### config.mk
export PLATFORM = ihp-sg13g2
export DESIGN_NAME = pipeline_hazard_ctrl
export DESIGN_NICKNAME = d
export VERILOG_FILES = /design/src/rtl/pipeline_hazard_ctrl.sv
export SDC_FILE = /design/constraint.sdc
export NUM_CORES = 1
export LEC_CHECK = 0
export BUFFER_PORTS_ARGS = -buffer_cell sg13g2_buf_2
export CAP_MARGIN = 40
export CORE_MARGIN = 22
export CORE_UTILIZATION = 57
export DETAILED_ROUTE_END_ITERATION = 8
export PLACE_DENSITY = 0.82
export SLEW_MARGIN = 20
export SYNTH_ARGS = -nofsm -noshare
export SYNTH_HDL_FRONTEND = slang
export SYNTH_SLANG_ARGS = --single-unit
export TNS_END_PERCENT = 5
### constraint.sdc
create_clock -name clk -period 2.35 [get_ports clk]
set_input_delay 0.47 -clock clk [delete_from_list [all_inputs] [get_ports clk]]
set_output_delay 0.47 -clock clk [all_outputs]
set_load 0.03 [all_outputs]
### src/rtl/pipeline_hazard_ctrl.sv
// Decode-side sequencing controller: per-register write scoreboard for RAW stalls,
// plus fetch freeze while a PC-writing instruction resolves and refill on redirect.
module pipeline_hazard_ctrl #(
  parameter int selectionBits = 4,
  parameter int branchLatency = 2
) (
  input  logic                          clk,
  input  logic                          rst,
  input  logic                          dec_valid,
  input  logic [selectionBits-1:0]      dec_rs1,
  input  logic [selectionBits-1:0]      dec_rs2,
  input  logic                          dec_uses_rs1,
  input  logic                          dec_uses_rs2,
  input  logic                          dec_wr_en,
  input  logic [selectionBits-1:0]      dec_rd,
  input  logic                          dec_pc_wr,
  input  logic                          wb_wr_en,
  input  logic [selectionBits-1:0]      wb_rd,
  input  logic                          redirect,
  output logic                          stall_f,
  output logic                          bubble_ex,
  output logic                          flush_fd,
  output logic                          fetch_active,
  output logic [(1<<selectionBits)-1:0] busy_mask,
  output logic [1:0]                    ctrl_state,
  output logic                          err
);
  localparam int NumRegs = 1 << selectionBits;
  localparam int WaitW   = (branchLatency < 2) ? 1 : $clog2(branchLatency + 1);

  typedef enum logic [1:0] {
    RUN         = 2'd0,
    BRANCH_WAIT = 2'd1,
    REFILL      = 2'd2
  } state_e;

  state_e             state_q, state_d;
  logic [WaitW-1:0]   wait_q, wait_d;
  logic               err_q, err_d;
  logic [1:0]         count_q [NumRegs];
  logic [1:0]         count_d [NumRegs];
  logic [NumRegs-1:0] busy_q, busy_d;

  logic hazard, issue, underflow, redirect_err;
  logic stall_c, bubble_c, flush_c, fetch_c;

  // No bypass: a register retiring this cycle is still seen as pending here.
  assign hazard = dec_valid & ((dec_uses_rs1 & (count_q[dec_rs1] != 2'd0)) |
                               (dec_uses_rs2 & (count_q[dec_rs2] != 2'd0)) |
                               (dec_wr_en    & (count_q[dec_rd]  == 2'd3)));
  assign issue     = dec_valid & ~hazard & (state_q == RUN);
  assign underflow = wb_wr_en & (count_q[wb_rd] == 2'd0);

  for (genvar gi = 0; gi < NumRegs; gi++) begin : g_sb
    logic inc, dec;
    assign inc = issue & dec_wr_en & (dec_rd == selectionBits'(gi));
    assign dec = wb_wr_en & (wb_rd == selectionBits'(gi));

    always_comb begin
      count_d[gi] = count_q[gi];
      if (inc && !dec)
        count_d[gi] = count_q[gi] + 2'd1;
      else if (dec && !inc && count_q[gi] != 2'd0)
        count_d[gi] = count_q[gi] - 2'd1;
      busy_d[gi] = (count_d[gi] != 2'd0);
    end

    always_ff @(posedge clk or posedge rst) begin
      if (rst) begin
        count_q[gi] <= 2'd0;
        busy_q[gi]  <= 1'b0;
      end else begin
        count_q[gi] <= count_d[gi];
        busy_q[gi]  <= busy_d[gi];
      end
    end
  end

  always_comb begin
    state_d      = state_q;
    wait_d       = wait_q;
    stall_c      = 1'b0;
    bubble_c     = 1'b0;
    flush_c      = 1'b0;
    fetch_c      = 1'b1;
    redirect_err = 1'b0;
    case (state_q)
      RUN: begin
        stall_c      = hazard;
        bubble_c     = hazard;
        fetch_c      = ~hazard;
        redirect_err = redirect;
        if (issue && dec_pc_wr) begin
          wait_d  = WaitW'(branchLatency);
          state_d = BRANCH_WAIT;
        end
      end
      BRANCH_WAIT: begin
        stall_c  = 1'b1;
        bubble_c = 1'b1;
        fetch_c  = 1'b0;
        // Redirect is only legal on the final wait cycle, when the branch is in memory.
        if (wait_q == WaitW'(1)) begin
          wait_d  = '0;
          state_d = redirect ? REFILL : RUN;
        end else begin
          wait_d       = wait_q - WaitW'(1);
          redirect_err = redirect;
        end
      end
      REFILL: begin
        flush_c      = 1'b1;
        bubble_c     = 1'b1;
        redirect_err = redirect;
        state_d      = RUN;
      end
      default: state_d = RUN;
    endcase
    err_d = err_q | redirect_err | underflow;
  end

  always_ff @(posedge clk or posedge rst) begin
    if (rst) begin
      state_q <= RUN;
      wait_q  <= '0;
      err_q   <= 1'b0;
    end else begin
      state_q <= state_d;
      wait_q  <= wait_d;
      err_q   <= err_d;
    end
  end

  assign stall_f      = ~rst & stall_c;
  assign bubble_ex    = ~rst & bubble_c;
  assign flush_fd     = ~rst & flush_c;
  assign fetch_active = rst | fetch_c;
  assign busy_mask    = busy_q;
  assign ctrl_state   = state_q;
  assign err          = err_q;
endmodule

==> results of run 1 <==
## layer usage
layer | vias to the layer above | GRT usage | wire [um]
Metal5 | - | 0.00124 | 78
Metal4 | 8 | 0.00372 | 879
Metal3 | 150 | 0.118 | 6450
Metal2 | 1762 | 0.215 | 8180
Metal1 | 1941 | - | -
## state kept, by name, summed over array words and instances, names as in the netlist
register / cells
count_q: 32
busy_mask: 16
ctrl_state: 2
wait_q: 2
err: 1
## worst max-delay path by stage
| stage | startpoint | to | slack [ns] | depth (start not counted) |
|---|---|---|---|---|
| final | dec_rd[0] | bubble_ex | 0.15 | 10 |
| after global routing | dec_rd[0] | bubble_ex | 0.05 | 10 |
| after CTS | dec_rd[0] | bubble_ex | 0.10 | 10 |
| after detailed placement | dec_rd[0] | bubble_ex | 0.11 | 10 |
| after global placement | dec_rd[0] | fetch_active | 0.16 | 10 |
| after floorplan | rst | bubble_ex | 0.24 | 3 |
## placed cells by master (no fill, tap or decap)
| master | n |
|---|---|
| buf_4 | 9 |
| inv_2 | 1 |
| nand2b_1 | 19 |
| a21oi_2 | 1 |
| nor4_1 | 6 |
| buf_2 | 47 |
| and2_1 | 23 |
| buf_1 | 39 |
| dfrbpq_1 | 53 |
| mux4_1 | 19 |
| nor2_1 | 37 |
| or2_2 | 4 |
| buf_8 | 1 |
| nor2b_1 | 11 |
| a22oi_1 | 14 |
| a221oi_1 | 10 |
| or2_1 | 22 |
| mux2_1 | 5 |
| and4_2 | 1 |
| nand3b_1 | 9 |
| a21o_1 | 4 |
| nand2_1 | 40 |
| or3_1 | 2 |
| a21o_2 | 1 |
| or3_2 | 2 |
| and3_1 | 2 |
| o21ai_1 | 39 |
| nor3_1 | 21 |
| nand4_1 | 19 |
| a21oi_1 | 31 |
| xnor2_1 | 4 |
| nand2_2 | 1 |
| xor2_1 | 5 |
| inv_1 | 32 |
| and4_1 | 5 |
| nand3_1 | 19 |
## metrics by stage
stage	instance area, um^2	power [mW]	instances	hold slack (ns)
3_3_place_gp	7660	2.53	546	0.290
4_1_cts	7810	2.91	558	0.316
6_report	7810	2.91	558	0.312
3_5_place_dp	7660	2.57	546	0.303
5_1_grt	7810	3.04	558	0.340
2_1_floorplan	7670	2.45	509	0.276
## power breakdown
group	total (mW)	switching (mW)	internal (mW)
combinational	0.886	0.490	0.396
clock	0.350	0.204	0.145
sequential	1.67	0.149	1.52
total	2.91	0.843	2.07
## worst min-delay path: stages (launching register included)
cell and delay (ns):
dfrbpq_1 0.18, inv_1 0.04, a22oi_1 0.05
## synthesized netlist by cell type, types with 2 or more instances
library cell  count
dfrbpq_1         53
nand2_1          40
o21ai_1          39
nor2_1           37
a21oi_1          32
inv_1            29
and2_1           23
or2_1            22
nor3_1           21
mux4_1           19
nand2b_1         19
nand3_1          19
nand4_1          19
a22oi_1          14
buf_4            14
buf_8            14
buf_1            12
nor2b_1          11
a221oi_1         10
buf_2             9
nand3b_1          9
nor4_1            6
and4_1            5
mux2_1            5
xor2_1            5
a21o_1            4
or2_2             4
xnor2_1           4
and3_1            2
or3_1             2
or3_2             2
## logic make-up (layout without fill, tap and decap cells)
kind of cell | Yosys count | after routing | share of synthesized area
AND/OR/NAND/NOR | 243 | 243 | 0.288
AO/OA/AOI/OAI | 100 | 100 | 0.131
buffers and inverters | 80 | 129 | 0.119
flip-flops | 53 | 53 | 0.338
multiplexers | 24 | 24 | 0.106
XOR/XNOR | 9 | 9 | 0.0170
## what timing repair did
action                     4_1_cts  5_1_grt
hold buffers                     0        0
setup endpoints to repair        0        1
gates resized for setup          0        1
## cell type report
cell class,instances,share of cell area
clock inverter,3,0.00209
multi-input combinational,376,0.534
inverter,30,0.0211
timing repair buffer,87,0.0938
clock buffer,9,0.0167
sequential,53,0.332
==> impl_summary.md, run 1 <==
Cells and area
The number of nets in the finished design is 582. The area growth from synthesis to layout is 1.80%. In the final layout, the share of cells above drive strength 1 is 0.122.

Counting the fill cells in the layout gives 722. The register area is 0.00260 mm^2. The post-layout utilization of the core is 0.595. The number of antenna diodes is 0. The combined area of the multi-input logic cells is between 0.004 and 0.005 mm^2.

Setup path
The nature of the critical path endpoint is a primary output. The signal on the critical path passes through buf_2 -> buf_1 -> mux4_1 -> mux2_1 -> nand3_1 -> a21o_2 -> nand3_1 -> a21oi_2 -> a21oi_1 -> buf_2. Across all register-to-register paths, the minimum setup slack is 0.42 ns. The type of origin of the critical path is an input port. On the worst path, the slowest cell contributes a delay of between 0.2 and 0.3 ns. The reg-to-reg critical path startpoint is count_q[14]$_DFF_PP0_. The cell class contributing the biggest share of worst-path delay is buffers and inverters. Among all stages on the critical path, the largest delay is contributed by mux4_1. The number of buffers and inverters on the critical path is 3. The capturing point of the worst reg2reg path is busy_mask[4]$_DFF_PP0_.

The number of cells on the worst reg-to-reg path is 9. The critical-path maximum fanout is 8. STA puts the critical path data required time at 1.88 ns. At the worst endpoint, the arrival time is 1.73 ns. The critical setup path kind is input port to primary output.

Routing
Before antenna repair, the detailed router went through 5 iterations. The via count is approximately 3900. For this run, design rule violations remaining after detail routing come to 0. After the first detailed-routing iteration, the DRC count stood at around 360. Using the TritonRoute via totals, the vias-per-cell ratio works out to between 6 and 7. Once detail routing completed, the nets flagged for antenna violations numbered 0.

The wire length per cell is 27.9 um. The final wirelength is approximately 16 mm.

Pwr
For this design the ratio of total power to cell area is 372 mW/mm^2. The leakage power summed over all cells is around 370 nW. The largest voltage drop on the vdd net is a little over 0.004 V.

Synthesis
Averaged over all synthesized cells, the footprint is 15.1 um^2. The warning count from the yosys run is 1. The cell count after synthesis is 509. The most used flip-flop cell after synthesis is dfrbpq_1. Summed over all instances, the cell type with the most area after synthesis is dfrbpq_1. The synthesized area is 0.00767 mm^2. In this run, synthesis produced a sequential element count of 53. The sequential cell area fraction in the yosys report is 0.338.

By area the synthesized netlist is led by dfrbpq_1, mux4_1, o21ai_1. When the netlist entered floorplanning its net count stood at about 530. The share of the synthesized area in the top cell type is 0.338. The number of distinct library cells after synthesis is 36.

Clock network
The later pin in the worst-skew pair is clocked with a latency of 0.25 ns. The clock drives 53 sinks. In this run, CTS created clock tree buffers numbering 9. The clock transition at the register clock pins on the worst setup and hold paths after CTS is 0.05 ns. The post-CTS setup-driven buffer insertion count is 0. The tree is rooted in a buf_4. The TritonCTS clock tree is built. In this run the number of H-tree levels came out at 3.

The deepest clock path buffer count is 2.

Global routing
Entering global routing, the biggest net connects 9 pins. The initial antenna violation count is 0. The wire length of the first global-routing pass is 24.2 mm.

The total overflow reported by the global router is 0. The number of global-route vias before repair came to 3693. The global router's overall resource usage is 0.0816.

Timing
The setup TNS is 0 ns. Setup repair after global routing left no endpoint under its margin. The highest achievable clock rate is approximately 450 MHz. Setup violations remaining at the end of the flow were counted as 0.

The worst setup margin is 0.149 ns. The number of hold-slack violations in the final timing report is 0. The clock skew after layout is about 0.017 ns. The final worst-path cycle share is 0.937. The number of pins exceeding their max-slew limit in the final report came to 0.

The actual transition at the worst max-transition pin is 0.584 ns. The max-fanout violation count is 0. The final period demand of the worst path is roughly 2.2 ns. Headroom to the max-slew limit came out at 0.767.

Outcome
The flow ran to the end, and the final reports show no timing, DRC or antenna violations.

Floorplan
The initial utilization of the core area, before any placement, comes to 0.585. In this run the horizontal extent of the chip is ~160 um. The initialized floorplan defines 30 standard-cell rows. The die is 160 um tall. The total area inside the core boundary comes to 0.0131 mm^2.

48 I/O pins were placed. The flow inserted 0 tap cells. The area of the die is about 0.026 mm^2.

Min path
The start point of the worst hold path is wait_q[1]$_DFFE_PP0P_. The min-delay analysis places its worst path in the category register to register. The path with the worst hold slack has its endpoint at wait_q[1]$_DFFE_PP0P_. The worst hold path was traced through 2 stages.

Placed design
The worst slack at placement is 0.109 ns. The last weighted congestion value of the routability-driven placer is 0.544. The detailed-placement wirelength estimate is 12.7 mm. The number of input and output port buffers inserted is 47.

Run
Max-cap violations in this run came to 0.
Power figures use the tool's default switching activity.
==> inputs of run 2 (changes only) <==
CORE_ASPECT_RATIO = 0.75   (was unset)
==> run 2 against run 1 <==
Worst setup slack worse by 0.082 ns. Die area is 0.41% higher. Clock skew is 0.0045 ns lower. Global-route usage is 0.16 points higher. Largest power group unchanged. Critical endpoint is now fetch_active. Sequential share of layout area hardly changed. Critical path depth is 1 higher. Clock power is 2% lower. Hold slack better by 0.0033 ns. Highest routed layer unchanged. Utilization hardly changed. Via count is 3.3% higher.
==> impl_summary.md, run 2 (synthesis results as in run 1) <==
Outcome
The flow ran to the end, and the final reports show no timing, DRC or antenna violations.

Clock network
The post-CTS resize count is 0. For this design, the CTS-stage hold fixing added 0 buffers. The clock sink total is 53. The cell at the root of the clock tree is buf_4.

TritonCTS built the clock tree. At the later pin of the worst-skew pair, clock insertion delay measures 0.25 ns. Counting along the longest clock path gives a buffer depth of 2. The maximum level of the CTS H-tree is 3.

Post-CTS timing repair inserted 0 buffers for setup. The clock transition at the register clock pins on the worst setup and hold paths after CTS is 0.05 ns. The number of buffers created by CTS is 9.

Timing
For the final routed database, the setup TNS stands at 0 ns. The final count of negative-setup-slack endpoints is 0. The number of pins exceeding their max-slew limit in the final report is 0.

The worst-case hold slack is 0.315 ns. After layout, the worst setup slack is 0.0668 ns. The final period demand of the worst path is 2.28 ns.

Dividing the final minimum period by the clock period gives 0.972. Setup repair after global routing left no endpoint under its margin. Between clock sinks in the finished design, the worst skew comes to about 0.012 ns.

The actual transition at the worst max-transition pin is ~0.57 ns. The worst slew slack as a fraction of its limit is 0.773. The highest achievable clock rate is 438 MHz. The number of hold-slack violations in the final timing report was 0.

The max-fanout violation count is 0.

Pwr
The largest voltage drop on the vdd net is approximately 0.0036 V. The power per cell area is 375 mW/mm^2. Total power for the finished layout comes to 2.93 mW. The leakage power summed over all cells is 372 nW.

Cells and area
Summing all non-filler instances in the final layout gives an area of a little under 0.008 mm^2. The register with the most flip-flops in the layout has 32 of them. Registers take 0.00260 mm^2. The number of nets in the finished design is between 500 and 600.

Compared with the post-synthesis result, the final layout area differs by 1.70%. Summing all multi-input logic gate instances after layout gives 0.00416 mm^2. Counting flops per register, the top entry is count_q. The number of antenna diodes in the final layout is 0. The most common library cell in the layout ignoring fill and taps is dfrbpq_1. The final non-filler cell total is 557. The fraction of layout instances using a drive strength above 1 is 0.126. In the layout the commonest cells are dfrbpq_1, buf_2, nand2_1.

For this run, the share of the core covered by cells in the final layout is 0.595. The final-layout fill cell count is 701.

Placed design
The number of cells after detailed placement is roughly 550. Summed over all nets, the half-perimeter wirelength after detailed placement is between 10 and 15 mm. The worst slack at placement is between 0.08 and 0.09 ns. The placed instances occupy a cell area of 0.00766 mm^2. Input and output buffers added on the ports amount to 47. At the end of routability-driven placement, the weighted congestion stood at 0.536.

Global routing
In the global route stage, Metal2 resource usage came out at 0.198. The most heavily used metal layer in global routing is Metal2. The global routing usage on Metal3 is 0.138. The initial antenna violation count is 0.

For this run, the total global-route usage over all layers was measured as 0.0832. The number of global-route vias before repair is 3764. Entering global routing, the biggest net connects 9 pins.

The total overflow reported by the global router is 0. The fraction of Metal4 tracks used by global routing is 0.00295. The first global-routing pass estimated 24.8 mm of wire.

Routing
The count of unresolved DRC violations after routing is 0. In the final routing, the length of wire on Metal2 measures 7.65 mm. The wire length per cell is between 20 and 30 um. In this run the remaining antenna-violating nets after routing total 0. The number of search-and-repair iterations in the first detailed-routing pass is 5.

The final wirelength is roughly 16 mm. In the detailed route, the total length drawn on Metal3 is 7.42 mm. After the first detailed-routing iteration, the DRC count stood at 345. The post-detailed-route via-to-cell ratio is 7.16. The via count is 3989. The Metal4 wirelength from detailed routing is 875 um.

Setup path
Data arrives at the worst endpoint at 1.81 ns. The worst setup path is launched from an input port. On the critical path, the stage with the largest delay is an instance of a21oi_1. The cell type with the highest occurrence count on the critical path is buf_2. The signal on the critical path passes through buf_2 -> buf_2 -> buf_1 -> mux4_1 -> mux2_1 -> nand3_1 -> a21o_2 -> nand3_1 -> a21oi_1 -> or3_1 -> buf_2.

The maximum single-stage delay on the critical path is roughly 0.16 ns. The nature of the critical path endpoint is a primary output. At the worst endpoint, the required time is 1.88 ns. Along the worst path, the maximum fanout reaches 8. The critical setup path kind is input port to primary output.

Min path
The class of the worst hold path is register to register.

Floorplan
During I/O placement, the number of pins put on the boundary was 48. The die is about 180 um wide. For this configuration, the core starts out at a cell density of 0.585.

In this run the standard cell core region covers approximately 0.013 mm^2. The chip height is 144 um. The area of the die is around 0.026 mm^2.

The number of rows created at floorplan is 26. The flow inserted 0 tap cells.

Run
The max-capacitance violation count is 0.
run 2: cell types whose count changed in the layout (fill, tap and decap cells not counted), sizes merged:
| cell | before | now |
|---|---|---|
| buf | 96 | 95 |
run 2: layer usage:
metal / vias up / share of wire
Metal2: 1843 / 0.48
Metal3: 191 / 0.46
Metal5: - / 0.0031
Metal4: 11 / 0.055
Metal1: 1944 / -
run 2: layout make-up:
type                       count  area share
multi-input combinational    376       0.534
sequential                    53       0.333
timing repair buffer          86      0.0937
inverter                      30      0.0212
clock buffer                   9      0.0167
clock inverter                 3     0.00209
run 2: critical path, delay by kind of cell:
family | cells | cell delay [ns]
AOI/OAI and AO/OA | 2 | 0.28
buffers and inverters | 4 | 0.48
muxes | 2 | 0.28
and+or+nand+nor | 3 | 0.29
run 2: where the power goes:
part	switching [mW]	total, mW	internal, mW
sequential	0.153	1.68	1.52
combinational	0.505	0.906	0.401
clock	0.197	0.343	0.145
run 2: worst paths after layout:
| check | from | endpoint | slack [ns] | depth (start not counted) |
|---|---|---|---|---|
| max | dec_rd[1] | fetch_active | 0.07 | 11 |
| min | wait_q[1]$_DFFE_PP0P_ | wait_q[1]$_DFFE_PP0P_ | 0.32 | 2 |
| max reg2reg | count_q[6]$_DFF_PP0_ | count_q[16]$_DFF_PP0_ | 0.31 | 9 |
| min reg2reg | wait_q[1]$_DFFE_PP0P_ | wait_q[1]$_DFFE_PP0P_ | 0.32 | 2 |
| max in group asynchronous | rst | busy_mask[14]$_DFF_PP0_ | 1.03 | 5 |
| min in group asynchronous | rst | ctrl_state[1]$_DFFE_PP0P_ | 0.61 | 2 |
==> inputs of run 3 (changes only) <==
RECOVER_POWER = 50   (was unset)
==> run 3 against run 2 <==
Total power decreased by 0.84%. Clock power about the same. Sequential power about the same. Maximum frequency about the same. Hold slack about the same. Utilization decreased by 0.26 points. Cell count unchanged. Die area unchanged. First-iteration DRC count increased by 11%. Non-clock buffer count unchanged. Highest routed layer unchanged.
==> impl_summary.md, run 3 (synthesis results as in run 1) <==
Outcome
The flow ran to the end, and the final reports show no timing, DRC or antenna violations.

Placed design
The detailed-placement wirelength estimate is 13.0 mm. The instance area after placement is between 0.007 and 0.008 mm^2. The number of cells after detailed placement is 545.

The last weighted congestion value of the routability-driven placer is ~0.54. The number of input and output port buffers inserted is 47.

Timing
The worst-case hold slack is 0.315 ns. The number of pins exceeding their max-slew limit in the final report came to 0. The highest achievable clock rate is between 400 and 500 MHz. Setup violations remaining at the end of the flow were counted as 0. The worst slew slack as a fraction of its limit is 0.771. Dividing the final minimum period by the clock period gives 0.972. Setup total negative slack on the finished layout was measured at 0 ns. The number of hold-slack violations in the final timing report is 0. The clock skew after layout is 0.0101 ns. At the pin with the least slew margin, the transition time is ~0.57 ns. The max-fanout violation count is 0. Setup repair after global routing left no endpoint under its margin.

The clock period could shrink to 2.28 ns.

Global routing
In the global route stage, overall resource usage came out at 0.0832. The total overflow reported by the global router is 0. The initial antenna violation count came to 0.

The wire length of the first global-routing pass is 24.8 mm. The number of global-route vias before repair is approximately 3800. The pin count of the biggest net entering global routing is 9.

Clock network
The maximum level of the CTS H-tree is 3. The TritonCTS clock tree is built. The number of buffers created by CTS is 9. The deepest clock path buffer count is 2. For the worst-skew pair, the clock arrives at the later sink with an insertion delay of around 0.25 ns.

The cell sitting at the root of the clock tree is a buf_4. The clock sink total is 53. After clock tree synthesis, the clock-pin slew on the worst setup and hold paths is approximately 0.050 ns.

The number of hold buffers added after CTS was 0.

Routing
Detailed routing placed a total of 924 um of wire on Metal4. The number of search-and-repair iterations in the first detailed-routing pass is 5. The count of unresolved DRC violations after routing is 0. After detailed routing, the average wire length per cell comes to 28.6 um. The final wirelength is 16.0 mm. The number of nets with antenna violations after detailed routing is 0.

The routed layout has 3974 vias. The post-route Metal2 wirelength is 7.59 mm. The routed design uses 7.43 mm of Metal3 wire. The detailed router finished its first iteration with 383 violations.

After detailed routing, the number of vias per cell comes to 7.13.

Setup path
The critical setup path kind is input port to primary output. The type of origin of the critical path is an input port. The required time at the endpoint of the critical path is 1.88 ns.

STA classifies the critical path endpoint as a primary output. Data on the critical path arrives at its endpoint at 1.81 ns. In this run the worst path has a maximum fanout of 8.

Cells and area
For this run, the share of the core covered by cells in the final layout is 0.592. The repair_antennas step left the layout with diodes totalling 0. The fraction of layout instances using a drive strength above 1 is 0.0916. The layout overhead on the synthesized area is 1.25%. In the layout the commonest cells are buf_1, dfrbpq_1, nand2_1.

The register bank with the most flops is count_q. After routing the design area is between 0.007 and 0.008 mm^2. The most common library cell in the layout ignoring fill and taps is buf_1. The layout has 708 filler cells. The number of nets in the finished design is 581.

The final non-filler cell total is between 500 and 600. The register with the most flip-flops in the layout has 32 of them.

Floorplan
The chip height is 144 um. The width of the chip is between 150 and 200 um. The die covers 0.0257 mm^2.

The floorplan has 26 rows. The core region is 0.0131 mm^2. For this floorplan the total number of well-tap instances is 0.

The number of placed I/O pins is 48. The starting density of the core is 0.585.

Run
The max-capacitance violation count is 0.

Pwr
In this run the static leakage power is 372 nW. The power per cell area is roughly 370 mW/mm^2. Across the VDD grid, the largest voltage drop is 0.00355 V.

Min path
The class of the worst hold path is register to register.
[run 3: per-stage QoR]
step / setup slack (ns) / power (mW)
finish: 0.0669 / 2.90
detailed placement: 0.0815 / 2.59
floorplan: 0.236 / 2.45
global placement: 0.147 / 2.55
CTS: 0.0879 / 2.92
global route: 0.00271 / 3.03
[run 3: metal layers]
| metal | vias up | part of all wire | global-route usage |
|---|---|---|---|
| Metal1 | 1940 | - | - |
| Metal2 | 1841 | 0.48 | 0.198 |
| Metal3 | 190 | 0.47 | 0.138 |
| Metal4 | 3 | 0.058 | 0.00295 |
| Metal5 | - | 0.00075 | 0 |
[run 3: report_power, final]
group / internal [mW] / switching [mW] / total [mW]
clock: 0.145 / 0.195 / 0.340
combinational: 0.382 / 0.503 / 0.885
sequential: 1.52 / 0.151 / 1.68
total: 2.05 / 0.850 / 2.90
[run 3: area by class of cell]
class,count,area (um^2),share of cell area
clock inverters,3,16.3,0.00210
multi-input cells,376,4160,0.536
clock buffers,9,131,0.0168
inverters,30,165,0.0213
repair buffers,86,697,0.0897
flip-flops and latches,53,2600,0.334
[run 3: repair_timing]
action	CTS	global route
endpoints found under the setup margin	0	1
setup buffers	0	0
gates resized for setup	0	0
[run 3: path summary, 6_finish.rpt]
| check | from | endpoint | slack (ns) | cells after the start |
|---|---|---|---|---|
| min reg2reg | wait_q[1]$_DFFE_PP0P_ | wait_q[1]$_DFFE_PP0P_ | 0.32 | 2 |
| max | dec_rd[1] | fetch_active | 0.07 | 11 |
| min in group asynchronous | rst | ctrl_state[1]$_DFFE_PP0P_ | 0.63 | 2 |
| min | wait_q[1]$_DFFE_PP0P_ | wait_q[1]$_DFFE_PP0P_ | 0.32 | 2 |
| max reg2reg | count_q[26]$_DFF_PP0_ | count_q[16]$_DFF_PP0_ | 0.34 | 9 |
| max in group asynchronous | rst | busy_mask[14]$_DFF_PP0_ | 1.01 | 5 |
[run 3: worst max-delay path, cell delays in order]
cell     delay [ns]
buf_2          0.09
buf_2          0.15
buf_1          0.13
mux4_1         0.15
mux2_1         0.13
nand3_1        0.05
a21o_2         0.12
nand3_1        0.12
a21oi_1        0.16
or3_1          0.12
buf_2          0.11
